`src/rtl/onehot_strobe_decoder_if.sv`:
```
// ============================================================================
// Module      : onehot_strobe_decoder_if
// Description : Code handshake and strobe bundle for onehot_strobe_decoder.
// Revision    : 1.0 - initial release
// ============================================================================
`default_nettype none

interface onehot_strobe_decoder_if #(
    parameter int IN_W = 3
);
    localparam int OUT_W = 2 ** IN_W;

    logic             in_valid;
    logic [IN_W-1:0]  in;
    logic             in_ready;
    logic             abort;
    logic [OUT_W-1:0] out;
    logic             busy;
    logic             done;

    modport master (
        output in_valid, in, abort,
        input  in_ready, out, busy, done
    );

    modport slave (
        input  in_valid, in, abort,
        output in_ready, out, busy, done
    );
endinterface

`default_nettype wire

```
`src/rtl/onehot_strobe_decoder.sv`:
```
// ============================================================================
// Module      : onehot_strobe_decoder
// Description : Binary code -> one-hot strobe held for DWELL cycles, then a
//               GAP-cycle blanking interval. ONEHOT_STROBE_SKID_EN adds a
//               one-entry pending register for back-to-back codes.
// Revision    : 1.0 - initial release
// ============================================================================
`default_nettype none

module onehot_strobe_decoder #(
    parameter int IN_W  = 3,
    parameter int DWELL = 4,
    parameter int GAP   = 1
) (
    input  wire logic               clk,
    input  wire logic               rst_n,
    onehot_strobe_decoder_if.slave  bus
);
    localparam int OUT_W = 2 ** IN_W;

    localparam logic [7:0]       c_dwell_ld = 8'(DWELL - 1);
    localparam logic [7:0]       c_gap_ld   = 8'((GAP > 0) ? (GAP - 1) : 0);
    localparam logic [OUT_W-1:0] c_one      = OUT_W'(1);

    typedef enum logic [1:0] {
        S_IDLE  = 2'd0,
        S_DRIVE = 2'd1,
        S_GAP   = 2'd2
    } state_t;

    state_t           r_state, w_state_nxt;
    logic [7:0]       r_cnt, w_cnt_nxt;
    logic [IN_W-1:0]  r_code, w_code_nxt;
    logic [OUT_W-1:0] r_out;
    logic             r_busy;
    logic             r_done;
    logic             w_ready;
    logic             w_take;
    logic             w_finish;

`ifdef ONEHOT_STROBE_SKID_EN
    logic             r_pend_full, w_pend_full_nxt;
    logic [IN_W-1:0]  r_pend_code, w_pend_code_nxt;

    assign w_ready = rst_n && ((r_state == S_IDLE) || !r_pend_full);
`else
    assign w_ready = rst_n && (r_state == S_IDLE);
`endif

    // abort kills any transfer offered in the same cycle
    assign w_take = bus.in_valid && w_ready && !bus.abort;

    always_comb begin
        w_state_nxt = r_state;
        w_cnt_nxt   = r_cnt;
        w_code_nxt  = r_code;
        w_finish    = 1'b0;
`ifdef ONEHOT_STROBE_SKID_EN
        w_pend_full_nxt = r_pend_full;
        w_pend_code_nxt = r_pend_code;
`endif
        case (r_state)
            S_IDLE: begin
                if (w_take) begin
                    w_state_nxt = S_DRIVE;
                    w_cnt_nxt   = c_dwell_ld;
                    w_code_nxt  = bus.in;
                end
            end
            S_DRIVE: begin
                if (r_cnt != 8'd0) begin
                    w_cnt_nxt = r_cnt - 8'd1;
                end else if (GAP > 0) begin
                    w_state_nxt = S_GAP;
                    w_cnt_nxt   = c_gap_ld;
                end else begin
                    w_finish = 1'b1;
                end
            end
            S_GAP: begin
                if (r_cnt != 8'd0) begin
                    w_cnt_nxt = r_cnt - 8'd1;
                end else begin
                    w_finish = 1'b1;
                end
            end
            default: begin
                w_state_nxt = S_IDLE;
                w_cnt_nxt   = 8'd0;
            end
        endcase

        if (w_finish) begin
            w_state_nxt = S_IDLE;
            w_cnt_nxt   = 8'd0;
`ifdef ONEHOT_STROBE_SKID_EN
            // Chain straight into the next strobe, skipping the IDLE cycle
            if (r_pend_full) begin
                w_state_nxt     = S_DRIVE;
                w_cnt_nxt       = c_dwell_ld;
                w_code_nxt      = r_pend_code;
                w_pend_full_nxt = 1'b0;
            end else if (w_take) begin
                w_state_nxt = S_DRIVE;
                w_cnt_nxt   = c_dwell_ld;
                w_code_nxt  = bus.in;
            end
`endif
        end

`ifdef ONEHOT_STROBE_SKID_EN
        if (!w_finish && w_take && (r_state != S_IDLE)) begin
            w_pend_full_nxt = 1'b1;
            w_pend_code_nxt = bus.in;
        end
`endif

        if (bus.abort) begin
            w_state_nxt = S_IDLE;
            w_cnt_nxt   = 8'd0;
`ifdef ONEHOT_STROBE_SKID_EN
            w_pend_full_nxt = 1'b0;
`endif
        end
    end

    // Outputs are registered from next-state values so the strobe never glitches
    always_ff @(posedge clk or negedge rst_n) begin
        if (!rst_n) begin
            r_state <= S_IDLE;
            r_cnt   <= 8'd0;
            r_code  <= '0;
            r_out   <= '0;
            r_busy  <= 1'b0;
            r_done  <= 1'b0;
`ifdef ONEHOT_STROBE_SKID_EN
            r_pend_full <= 1'b0;
            r_pend_code <= '0;
`endif
        end else begin
            r_state <= w_state_nxt;
            r_cnt   <= w_cnt_nxt;
            r_code  <= w_code_nxt;
            r_out   <= (w_state_nxt == S_DRIVE) ? (c_one << w_code_nxt) : '0;
            r_busy  <= (w_state_nxt != S_IDLE);
            r_done  <= (w_state_nxt == S_DRIVE) && (w_cnt_nxt == 8'd0);
`ifdef ONEHOT_STROBE_SKID_EN
            r_pend_full <= w_pend_full_nxt;
            r_pend_code <= w_pend_code_nxt;
`endif
        end
    end

    assign bus.in_ready = w_ready;
    assign bus.out      = r_out;
    assign bus.busy     = r_busy;
    assign bus.done     = r_done;

endmodule

`default_nettype wire

```
`src/flat_wrapper.sv`:
```
// flat-port wrapper written by rule: the top's interface ports become plain ports
module onehot_strobe_decoder_flat 
#(
    parameter int IN_W  = 3,
    parameter int DWELL = 4,
    parameter int GAP   = 1
)
  (clk, rst_n, bus_in_valid, bus_in, bus_abort, bus_in_ready, bus_out, bus_busy, bus_done);
  onehot_strobe_decoder_if #(.IN_W(IN_W)) bus_i ();
  input  wire logic clk;
  input  wire logic rst_n;
  input wire logic [$bits(bus_i.in_valid)-1:0] bus_in_valid;
  input wire logic [$bits(bus_i.in)-1:0] bus_in;
  input wire logic [$bits(bus_i.abort)-1:0] bus_abort;
  output wire logic [$bits(bus_i.in_ready)-1:0] bus_in_ready;
  output wire logic [$bits(bus_i.out)-1:0] bus_out;
  output wire logic [$bits(bus_i.busy)-1:0] bus_busy;
  output wire logic [$bits(bus_i.done)-1:0] bus_done;
  assign bus_i.in_valid = bus_in_valid;
  assign bus_i.in = bus_in;
  assign bus_i.abort = bus_abort;
  assign bus_in_ready = bus_i.in_ready;
  assign bus_out = bus_i.out;
  assign bus_busy = bus_i.busy;
  assign bus_done = bus_i.done;
  onehot_strobe_decoder #(.IN_W(IN_W), .DWELL(DWELL), .GAP(GAP)) u_core (.clk(clk), .rst_n(rst_n), .bus(bus_i));
endmodule
```
`config.mk`:
```
export PLATFORM = ihp-sg13g2
export DESIGN_NAME = onehot_strobe_decoder_flat
export DESIGN_NICKNAME = d
export VERILOG_FILES = /design/src/rtl/onehot_strobe_decoder_if.sv /design/src/rtl/onehot_strobe_decoder.sv /design/src/flat_wrapper.sv
export SDC_FILE = /design/constraint.sdc
export NUM_CORES = 1
export LEC_CHECK = 0
export BUFFER_PORTS_ARGS = -buffer_cell sg13g2_buf_2
export CORE_MARGIN = 20
export CORE_UTILIZATION = 50
export CTS_BUF_LIST = sg13g2_buf_8 sg13g2_buf_16
export CTS_CLUSTER_DIAMETER = 40
export DETAILED_ROUTE_END_ITERATION = 6
export PLACE_DENSITY = 0.76
export SLEW_MARGIN = 15
export SYNTH_ARGS = -nofsm -noshare
export SYNTH_HDL_FRONTEND = slang
export SYNTH_SLANG_ARGS = --single-unit
```
`constraint.sdc`:
```
create_clock -name clk -period 1.25 [get_ports clk]
set_clock_uncertainty 0.1 [all_clocks]
set_input_delay 0.125 -clock clk [delete_from_list [all_inputs] [get_ports clk]]
set_output_delay 0.125 -clock clk [all_outputs]
set_load 0.02 [all_outputs]
```
==> flow_summary.json, run 1 <==
{
  "p_per_area_mw_per_mm2": 730.3,
  "max_slew_margin": 0.9129,
  "yosys-top-cells-count": "dfrbpq_1 (23), nor2_1 (20), nand2_1 (9), o21ai_1 (8), inv_1 (7)",
  "reg2reg_slack_ns": 0.002,
  "wl_metal2_mm": 1.971,
  "vias_per_cell": 5.815,
  "reg2regPathDepth": 7,
  "finalSetupTns_ns": 0,
  "cts.clk_slew.worst_paths_ns": 0.03,
  "avgSynthCellArea_um2": 17.32,
  "endpoint": "u_core.bus.done",
  "drv_slew": 0,
  "syn_area_mm2": 0.002009,
  "ys_ff_latch": 23,
  "period_minus_slack_ns": 1.248,
  "max_stage_delay_ns": 0.21,
  "grt_use_total": 0.04748,
  "crit_type": "register to register",
  "cts_buffers": 5,
  "setup_viol": 0,
  "nNetsFinal": 170,
  "yosys_warnings": 1,
  "grt_setup_unrepaired": "yes",
  "tap_cells": 0,
  "clock_sinks": 23,
  "cp_top_family": "simple AND/OR/NAND/NOR gates",
  "ctsHoldBuffers": 0,
  "yosysUniqueCellTypes": 26,
  "antenna_found_initial": 0,
  "seq_area_frac_synth": 0.5610,
  "route.final.wire_length_mm": 3.487,
  "worstPathCellList": "nor4_2 > buf_2 > and2_1 > nand2_2 > a21oi_2 > o21ai_1 > nor4_2",
  "timing.final.crit_share": 0.9985,
  "syn-num-nets": 123,
  "drv_cap": 0,
  "routed-wl-metal3_mm": 1.461,
  "fill_cells": 200,
  "p_leak_nw": 95.48,
  "start_util": 0.5281,
  "drtIter0Drc": 73,
  "worstSetupStartpointType": "register",
  "synth_top_flop_cell": "dfrbpq_1",
  "r2r_end": "u_core.bus.done",
  "cp_common_cell": "nor4_2",
  "core_area_mm2": 0.003803,
  "wl_metal4_um": 54,
  "dieArea_mm2": 0.01069,
  "cp.arrival_ns": 1.16,
  "place_congestion": 0.4909,
  "status": "finished clean",
  "antennaDiodeCount": 0,
  "max-vdd-ir-drop_uv": 5444,
  "critPathMaxFanout": 4,
  "utilization": 0.6512,
  "drtPass1Iterations": 4,
  "synthCells": 116,
  "synth_area_leaders": "dfrbpq_1 (56%), nor2_1 (7.2%), o21ai_1 (3.6%), nand2_1 (3.3%), a21oi_1 (2.7%)",
  "avgRoutedWirePerCell_um": 21.52,
  "cts_root_buffer": "buf_8",
  "drive_gt1_frac": 0.2531,
  "cp.depth": 7,
  "yosysMostFrequentCell": "dfrbpq_1",
  "endpoint_kind": "register",
  "hold_violations": 0,
  "yosysTopAreaCellShare": 0.5610,
  "cts_max_path_buffers": 2,
  "grt_max_degree": 9,
  "min_path_type": "input pin to register",
  "syn_to_final_growth_pct": 23.31,
  "port_buffers": 17,
  "hpwl_mm": 2.524,
  "worst_pin_slew_ns": 0.2183,
  "std_cell_rows": 16,
  "synth_top_area_cell": "dfrbpq_1",
  "grt_overflow": 0,
  "io_pins": 18,
  "grt_pass1_vias": 930,
  "cp_slowest_cell": "nor4_2",
  "fmaxAchievable_mhz": 801.2,
  "htreeDepth": 2,
  "die_x_um": 103.4,
  "die_h_um": 103.4,
  "cts_tree": "built",
  "route.vias.total": 942,
  "clk_latency_ns": 0.14,
  "fanout_violations": 0,
  "grt_pass1_wl_mm": 5.500,
  "reg2reg_from": "u_core.r_cnt[2]",
  "startpoint": "u_core.r_cnt[2]",
  "ant_nets": 0,
  "worst_ep_required_time_ns": 1.16,
  "drcViolationCount": 0,
  "cp_num_buf_inv": 1
}
==> cells in the final DEF, fill, tap and decap left out <==
cell type	instances
or2_1	4
buf_2	20
nand2_1	8
buf_8	5
buf_1	22
nor3_2	1
mux2_1	2
nor4_1	1
a22oi_1	3
nand3b_1	1
nand2b_1	5
nor2_1	18
nor3_1	6
o21ai_1	8
nand4_1	1
a21o_1	2
and2_1	5
a21oi_1	5
a221oi_1	1
xnor2_1	1
nor2b_1	2
nand2_2	2
dfrbpq_1	18
nor4_2	3
dfrbpq_2	5
inv_1	8
nor2_2	2
a21oi_2	2
mux2_2	1
==> routing by layer <==
layer | part of all wire | track usage
Metal2 | 0.57 | 0.1260
Metal3 | 0.42 | 0.07126
Metal4 | 0.015 | 0
Metal5 | 0 | 0
==> layout make-up <==
type,instances,area (um^2),area share
Clock inverter,1,5.443,0.002198
Timing Repair Buffer,42,341.1,0.1377
Clock buffer,5,117.9,0.04762
Multi-Input combinational cell,84,838.3,0.3385
Inverter,7,38.10,0.01538
Sequential cell,23,1136,0.4586
==> flip-flops by register name (all words and copies together), names as in the netlist <==
register	count
u_core.r_code	3
u_core.bus.busy	1
u_core.bus.done	1
u_core.r_cnt	8
u_core.r_state	2
u_core.bus.out	8
==> where the power goes <==
| part | switching (mW) | internal, mW |
|---|---|---|
| Combinational | 0.146 | 0.108 |
| Sequential | 0.0145 | 1.06 |
| Clock | 0.180 | 0.297 |
| Total | 0.340 | 1.47 |
==> logic make-up after synthesis <==
| logic type | synth area share |
|---|---|
| DFF | 0.5610 |
| muxes | 0.02801 |
| xor gates and xnor gates | 0.007227 |
| AOI/OAI and AO/OA | 0.1065 |
| and+or+nand+nor | 0.2620 |
| buffers and inverters | 0.03523 |
==> what timing repair did <==
action	CTS	global route
setup endpoints to repair	2	11
gates cloned	0	0
resized for setup	1	10
setup buffers	0	6
pin swaps	1	7
==> worst min-delay path by stage <==
| stage | startpoint | end | cells after the start |
|---|---|---|---|
| 2_1_floorplan | rst_n | u_core.bus.busy | 0 |
| 3_3_place_gp | u_core.r_code[1] | u_core.r_code[1] | 1 |
| 3_5_place_dp | u_core.r_code[1] | u_core.r_code[1] | 1 |
| 4_1_cts | bus_in[1] | u_core.r_code[1] | 2 |
| 5_1_grt | bus_in[1] | u_core.r_code[1] | 2 |
| 6_report | bus_in[1] | u_core.r_code[1] | 2 |
==> per-stage QoR <==
stage	hold slack, ns	instances	setup slack [ns]	power, mW	area (um^2)
after floorplan	0.1220	116	0.05505	1.234	2009
after detailed placement	0.2452	150	-0.006179	1.311	2268
after global routing	0.1181	162	-0.05888	1.875	2477
final	0.1194	162	0.001861	1.809	2477
after CTS	0.1060	156	0.001557	1.792	2402
after global placement	0.2354	150	0.01237	1.305	2268
No activity file was read; power rests on OpenSTA's default activity.
==> inputs of run 2 (changes only) <==
ABC_AREA = 1   (was not set)
PLACE_DENSITY = 0.87   (was 0.76)
==> run 2 against run 1 <==
- the run now ends with setup timing unresolved
- design area rose by 3.7%
- worst setup slack lost 0.047 ns
- routed wire length up 2.3%
- core utilization increased by 0.92 points
- via count shrank 2.0%
- sequential power rose by 13%
- die area is 2.3% higher
- combinational power increased to 3.4 times the previous value
- synthesized cell count grew 6.0%
- sequential share of layout area decreased by 1.9 points
- critical path depth increased by 5
- critical path type unchanged
==> flow_summary.json, run 2 <==
{
  "max_stage_delay_ns": 0.18,
  "grt_max_degree": 9,
  "drv_slew": 0,
  "crit_type": "register to register",
  "cts.clk_slew.worst_paths_ns": 0.03,
  "ys_ff_latch": 23,
  "yosysUniqueCellTypes": 21,
  "fmaxAchievable_mhz": 772.0,
  "cts_root_buffer": "buf_8",
  "clk_latency_ns": 0.14,
  "synth_area_leaders": "dfrbpq_1 (54%), nand2_2 (6.3%), nor2_1 (4.9%), nor2_2 (4.7%), a21oi_2 (3.5%)",
  "syn_area_mm2": 0.002085,
  "route.final.wire_length_mm": 3.568,
  "port_buffers": 17,
  "dpl_cell_area_mm2": 0.002362,
  "max-vdd-ir-drop_uv": 7562,
  "die_x_um": 104.6,
  "drtPass1Iterations": 4,
  "seq_area_frac_synth": 0.5405,
  "status": "finished, violations left",
  "drcViolationCount": 0,
  "min_path_type": "input pin to register",
  "synth_top_area_cell": "dfrbpq_1",
  "ant_nets": 0,
  "dieArea_mm2": 0.01093,
  "failed_checks": "setup timing",
  "worst_ep_required_time_ns": 1.18,
  "worstPathCellList": "nor2_2 > nand3_1 > buf_4 > nor3_2 > nand3_1 > buf_2 > nand2_2 > nand2_2 > o21ai_1 > nor2_2 > nand2_2 > nor2_2",
  "cp_slowest_cell": "dfrbpq_2",
  "tap_cells": 0,
  "std_cell_rows": 16,
  "drive_gt1_frac": 0.4152,
  "clock_sinks": 23,
  "fanout_violations": 0,
  "drtIter0Drc": 58,
  "p_leak_nw": 99.81,
  "yosys-top-cells-count": "dfrbpq_1 (23), nor2_1 (14), nand2_2 (12)",
  "core_area_mm2": 0.003890,
  "grt_setup_unrepaired": "yes",
  "syn_to_final_growth_pct": 23.24,
  "timing.final.crit_share": 1.036,
  "cts_max_path_buffers": 2,
  "htreeDepth": 2,
  "final_cell_mix": "buf_1 (22), dfrbpq_1 (22), buf_2 (21), nor2_2 (16), nand2_2 (13)",
  "vias_per_cell": 5.398,
  "synthCells": 123,
  "cts_buffers": 5,
  "yosys_warnings": 1,
  "nNetsFinal": 179,
  "max_slew_margin": 0.9005,
  "yosysMostFrequentCell": "dfrbpq_1",
  "utilization": 0.6604,
  "worstSetupStartpointType": "register",
  "place_congestion": 0.4850,
  "grt_overflow": 0,
  "fill_cells": 198,
  "hold_violations": 0,
  "antennaDiodeCount": 0,
  "synth_top_flop_cell": "dfrbpq_1",
  "io_pins": 18,
  "die_h_um": 104.6,
  "period_minus_slack_ns": 1.295,
  "cp_num_buf_inv": 2,
  "antenna_found_initial": 0,
  "start_util": 0.5359,
  "endpoint_kind": "register",
  "grt_pass1_vias": 949,
  "yosysTopAreaCellShare": 0.5405,
  "route.vias.total": 923,
  "cp_top_family": "simple AND/OR/NAND/NOR gates",
  "ctsHoldBuffers": 0,
  "final_area_mm2": 0.002569,
  "setup_slack_ns": -0.04528,
  "grt_pass1_wl_mm": 5.616,
  "hpwl_mm": 2.810,
  "p_per_area_mw_per_mm2": 999.1,
  "grt_use_total": 0.04929,
  "worst_pin_slew_ns": 0.2496,
  "cts_tree": "built",
  "avgRoutedWirePerCell_um": 20.87,
  "setup_viol": 10,
  "cp.arrival_ns": 1.22,
  "avgSynthCellArea_um2": 16.95,
  "syn-num-nets": 130,
  "critPathMaxFanout": 4,
  "drv_cap": 0
}
==> run 2: cell types whose count changed in the layout (fill, tap and decap cells not counted), sizes merged, moves of 4 or more <==
| cell | previous run | this run |
|---|---|---|
| inv | 8 | 16 |
| nand3 | 0 | 8 |
| nor3 | 7 | 1 |
| nor4 | 4 | 0 |
| or2 | 4 | 0 |
| nand2 | 10 | 21 |
| and2 | 5 | 0 |
==> run 2: worst paths after layout <==
check	startpoint	cells past startpoint	endpoint	slack, ns
setup / recovery	u_core.r_cnt[1]	12	u_core.bus.done	-0.05
hold / removal	bus_in[1]	3	u_core.r_code[1]	0.12
setup reg to reg	u_core.r_cnt[1]	12	u_core.bus.done	-0.05
hold reg to reg	u_core.r_cnt[7]	2	u_core.r_cnt[7]	0.21
min in group asynchronous	rst_n	2	u_core.bus.out[7]	0.26
max in group asynchronous	rst_n	4	u_core.r_cnt[2]	0.28
==> run 2: layout make-up <==
| type | count | area, um^2 | area share |
|---|---|---|---|
| inverters | 15 | 110.7 | 0.04308 |
| repair buffers | 44 | 364.7 | 0.1419 |
| clock buffers | 5 | 117.9 | 0.04590 |
| flip-flops and latches | 23 | 1129 | 0.4393 |
| clock inverters | 1 | 5.443 | 0.002119 |
| multi-input cells | 83 | 841.9 | 0.3277 |
==> run 2: cells by family after synthesis <==
family	Yosys count	synth area share
simple gates	64	0.2837
xor+xnor	3	0.02089
compound gates	16	0.08529
flops	23	0.5405
buf+inv	17	0.06963
==> run 2: timing repair <==
item / CTS / global route
pin swaps: 1 / 7
setup buffers: 1 / 5
gates resized for setup: 2 / 11
setup endpoints to repair: 4 / 12
==> run 2: per-layer routing <==
layer	track usage	up-vias	routed length [um]
Metal2	0.1359	403	2082
Metal4	0	0	70
Metal1	-	504	-
Metal3	0.07033	16	1415
Metal5	0	-	0
==> run 2: power by group <==
part           internal (mW)  switching [mW]
Combinational          0.374           0.501
Clock                  0.297           0.175
Sequential              1.18          0.0409
Total                   1.85           0.717
==> run 2: worst reg2reg max path, stage by stage (launching register included) <==
cell and delay, ns:
dfrbpq_2 0.18, nor2_2 0.07, nand3_1 0.09, buf_4 0.10, nor3_2 0.09, nand3_1 0.13
buf_2 0.11, nand2_2 0.03, nand2_2 0.08, o21ai_1 0.07, nor2_2 0.06, nand2_2 0.04
nor2_2 0.03
==> run 2: metrics by stage <==
step	setup TNS (ns)	cells	worst slack [ns]	hold slack (ns)	power [mW]
after CTS	-0.02049	166	-0.008413	0.1192	2.489
after global routing	-1.394	171	-0.1432	0.1376	2.698
after floorplan	0	123	0.0009540	0.1220	1.766
after detailed placement	-0.01085	159	-0.009806	0.2063	1.999
final	-0.2537	171	-0.04528	0.1212	2.567
after global placement	0	159	0.009105	0.1886	1.969
==> inputs of run 3 (changes only) <==
ABC_AREA = not set   (was 1)
CORE_ASPECT_RATIO = 1.25   (was not set)
CORE_UTILIZATION = 33   (was 50)
PLACE_DENSITY = 0.65   (was 0.87)
==> run 3 against run 2 <==
- the run now ends clean
- sequential share of layout area increased by 1.0 points
- total power decreased by 30%
- design area decreased by 1.8%
- flip-flop and latch count unchanged
- clock power decreased by 1%
- critical path type unchanged
- via count increased by 4.1%
- core utilization decreased by 22 points
- first-iteration DRC count increased by 40%
- register-to-register slack improved by 0.11 ns
- clock-buffer cell count unchanged
- sequential power decreased by 11%
==> flow_summary.json, run 3 (synthesis gave the netlist of run 1 again) <==
{
  "status": "finished clean",
  "cp.arrival_ns": 1.11,
  "port_buffers": 17,
  "grt_pass1_vias": 985,
  "critPathMaxFanout": 7,
  "layout_commonest_cell": "buf_1",
  "tap_cells": 0,
  "cts_max_path_buffers": 2,
  "clk_latency_ns": 0.14,
  "period_minus_slack_ns": 1.187,
  "start_util": 0.3470,
  "setup_viol": 0,
  "cts_tree": "built",
  "io_pins": 18,
  "antennaDiodeCount": 0,
  "fanout_violations": 0,
  "die_h_um": 127.2,
  "grt_use_total": 0.04255,
  "die_x_um": 109.8,
  "dpl_cell_area_mm2": 0.002324,
  "antenna_found_initial": 0,
  "cts_root_buffer": "buf_8",
  "multi_input_area_um2": 845.5,
  "drv_cap": 0,
  "route.vias.total": 961,
  "worst_ep_required_time_ns": 1.17,
  "crit_type": "register to register",
  "drive_gt1_frac": 0.2575,
  "drtIter0Drc": 81,
  "vias_per_cell": 5.754,
  "fmaxAchievable_mhz": 842.2,
  "avgRoutedWirePerCell_um": 22.87,
  "core_area_mm2": 0.005788,
  "layout.area.seq_mm2": 0.001134,
  "ctsHoldBuffers": 0,
  "endpoint_kind": "register",
  "final_area_mm2": 0.002522,
  "worst_pin_slew_ns": 0.2464,
  "utilization": 0.4357,
  "max_slew_margin": 0.9017,
  "dieArea_mm2": 0.01397,
  "drcViolationCount": 0,
  "ant_nets": 0,
  "hpwl_mm": 3.115,
  "clock_sinks": 23,
  "drv_slew": 0,
  "std_cell_rows": 22,
  "p_per_area_mw_per_mm2": 714.9,
  "p_leak_nw": 214.8,
  "final_cell_mix": "buf_1 (25), buf_2 (22), nor2_1 (19), dfrbpq_1 (19)",
  "syn_to_final_growth_pct": 25.56,
  "cts_buffers": 5,
  "place_congestion": 0.4932,
  "max-vdd-ir-drop_uv": 5390,
  "grt_overflow": 0,
  "hold_violations": 0,
  "worstSetupStartpointType": "register",
  "nNetsFinal": 175,
  "drtPass1Iterations": 4,
  "min_path_type": "input pin to register",
  "fill_cells": 368,
  "cts.clk_slew.worst_paths_ns": 0.03,
  "route.final.wire_length_mm": 3.819,
  "timing.final.crit_share": 0.9499,
  "grt_max_degree": 9,
  "grt_pass1_wl_mm": 6.220,
  "htreeDepth": 2
}
==> run 3: changes by cell type in the layout (fill, tap and decap cells not counted), moves of 4 or more <==
cell     previous run  this run
and2_1              0         5
nand3_1             8         0
nor2_1              7        19
or2_1               0         4
nor3_1              0         5
nand2_2            13         3
nor2_2             16         1
==> run 3: where the power goes <==
group / internal, mW / total (mW) / switching [mW]
combinational: 0.110 / 0.259 / 0.148
clock: 0.297 / 0.465 / 0.168
sequential: 1.06 / 1.08 / 0.0154
total: 1.47 / 1.80 / 0.332
==> run 3: what timing repair did <==
action	4_1_cts	5_1_grt
setup buffers	1	3
setup endpoints to repair	1	12
pin swaps	1	3
resized for setup	0	10
==> run 3: layer usage <==
metal | part of all wire | routed length (um) | global-route usage | vias up
Metal5 | 0 | 0 | 0 | -
Metal2 | 0.57 | 2172 | 0.1190 | 428
Metal3 | 0.41 | 1561 | 0.05998 | 15
Metal1 | - | - | - | 518
Metal4 | 0.022 | 85 | 0 | 0
==> run 3: final cells by class <==
cell class / instances / area share
clock buffers: 5 / 0.04676
multi-input cells: 84 / 0.3353
flip-flops and latches: 23 / 0.4496
inverters: 7 / 0.01511
repair buffers: 47 / 0.1511
clock inverters: 1 / 0.002158
==> run 3: path summary, 6_finish.rpt <==
check	from	endpoint	slack, ns	cells past startpoint
hold / removal	bus_in[2]	u_core.r_code[2]	0.17	2
setup / recovery	u_core.r_state[1]	u_core.bus.done	0.06	7
setup reg to reg	u_core.r_state[1]	u_core.bus.done	0.06	7
max in group asynchronous	rst_n	u_core.r_cnt[5]	0.25	4
min in group asynchronous	rst_n	u_core.bus.out[3]	0.25	2
hold reg to reg	u_core.r_state[0]	u_core.r_state[1]	0.27	2
==> run 3: critical path, stage by stage (launching register included) <==
cell and delay (ns):
dfrbpq_2 0.21, xnor2_1 0.12, buf_1 0.10, nor2_1 0.16, nand4_1 0.16, o21ai_1 0.08
or2_1 0.12, nor4_2 0.03
==> run 3: through the flow <==
stage	total power, mW	setup TNS (ns)	instances	worst slack [ns]	hold WS (ns)
finish	1.803	0	167	0.06266	0.1669
global route	1.880	-0.01960	167	-0.01960	0.1700
CTS	1.801	0	164	0.008972	0.1441
detailed placement	1.324	-0.0009027	157	-0.0009027	0.2455
global placement	1.317	0	157	0.0006901	0.2395
floorplan	1.234	0	116	0.05505	0.1220
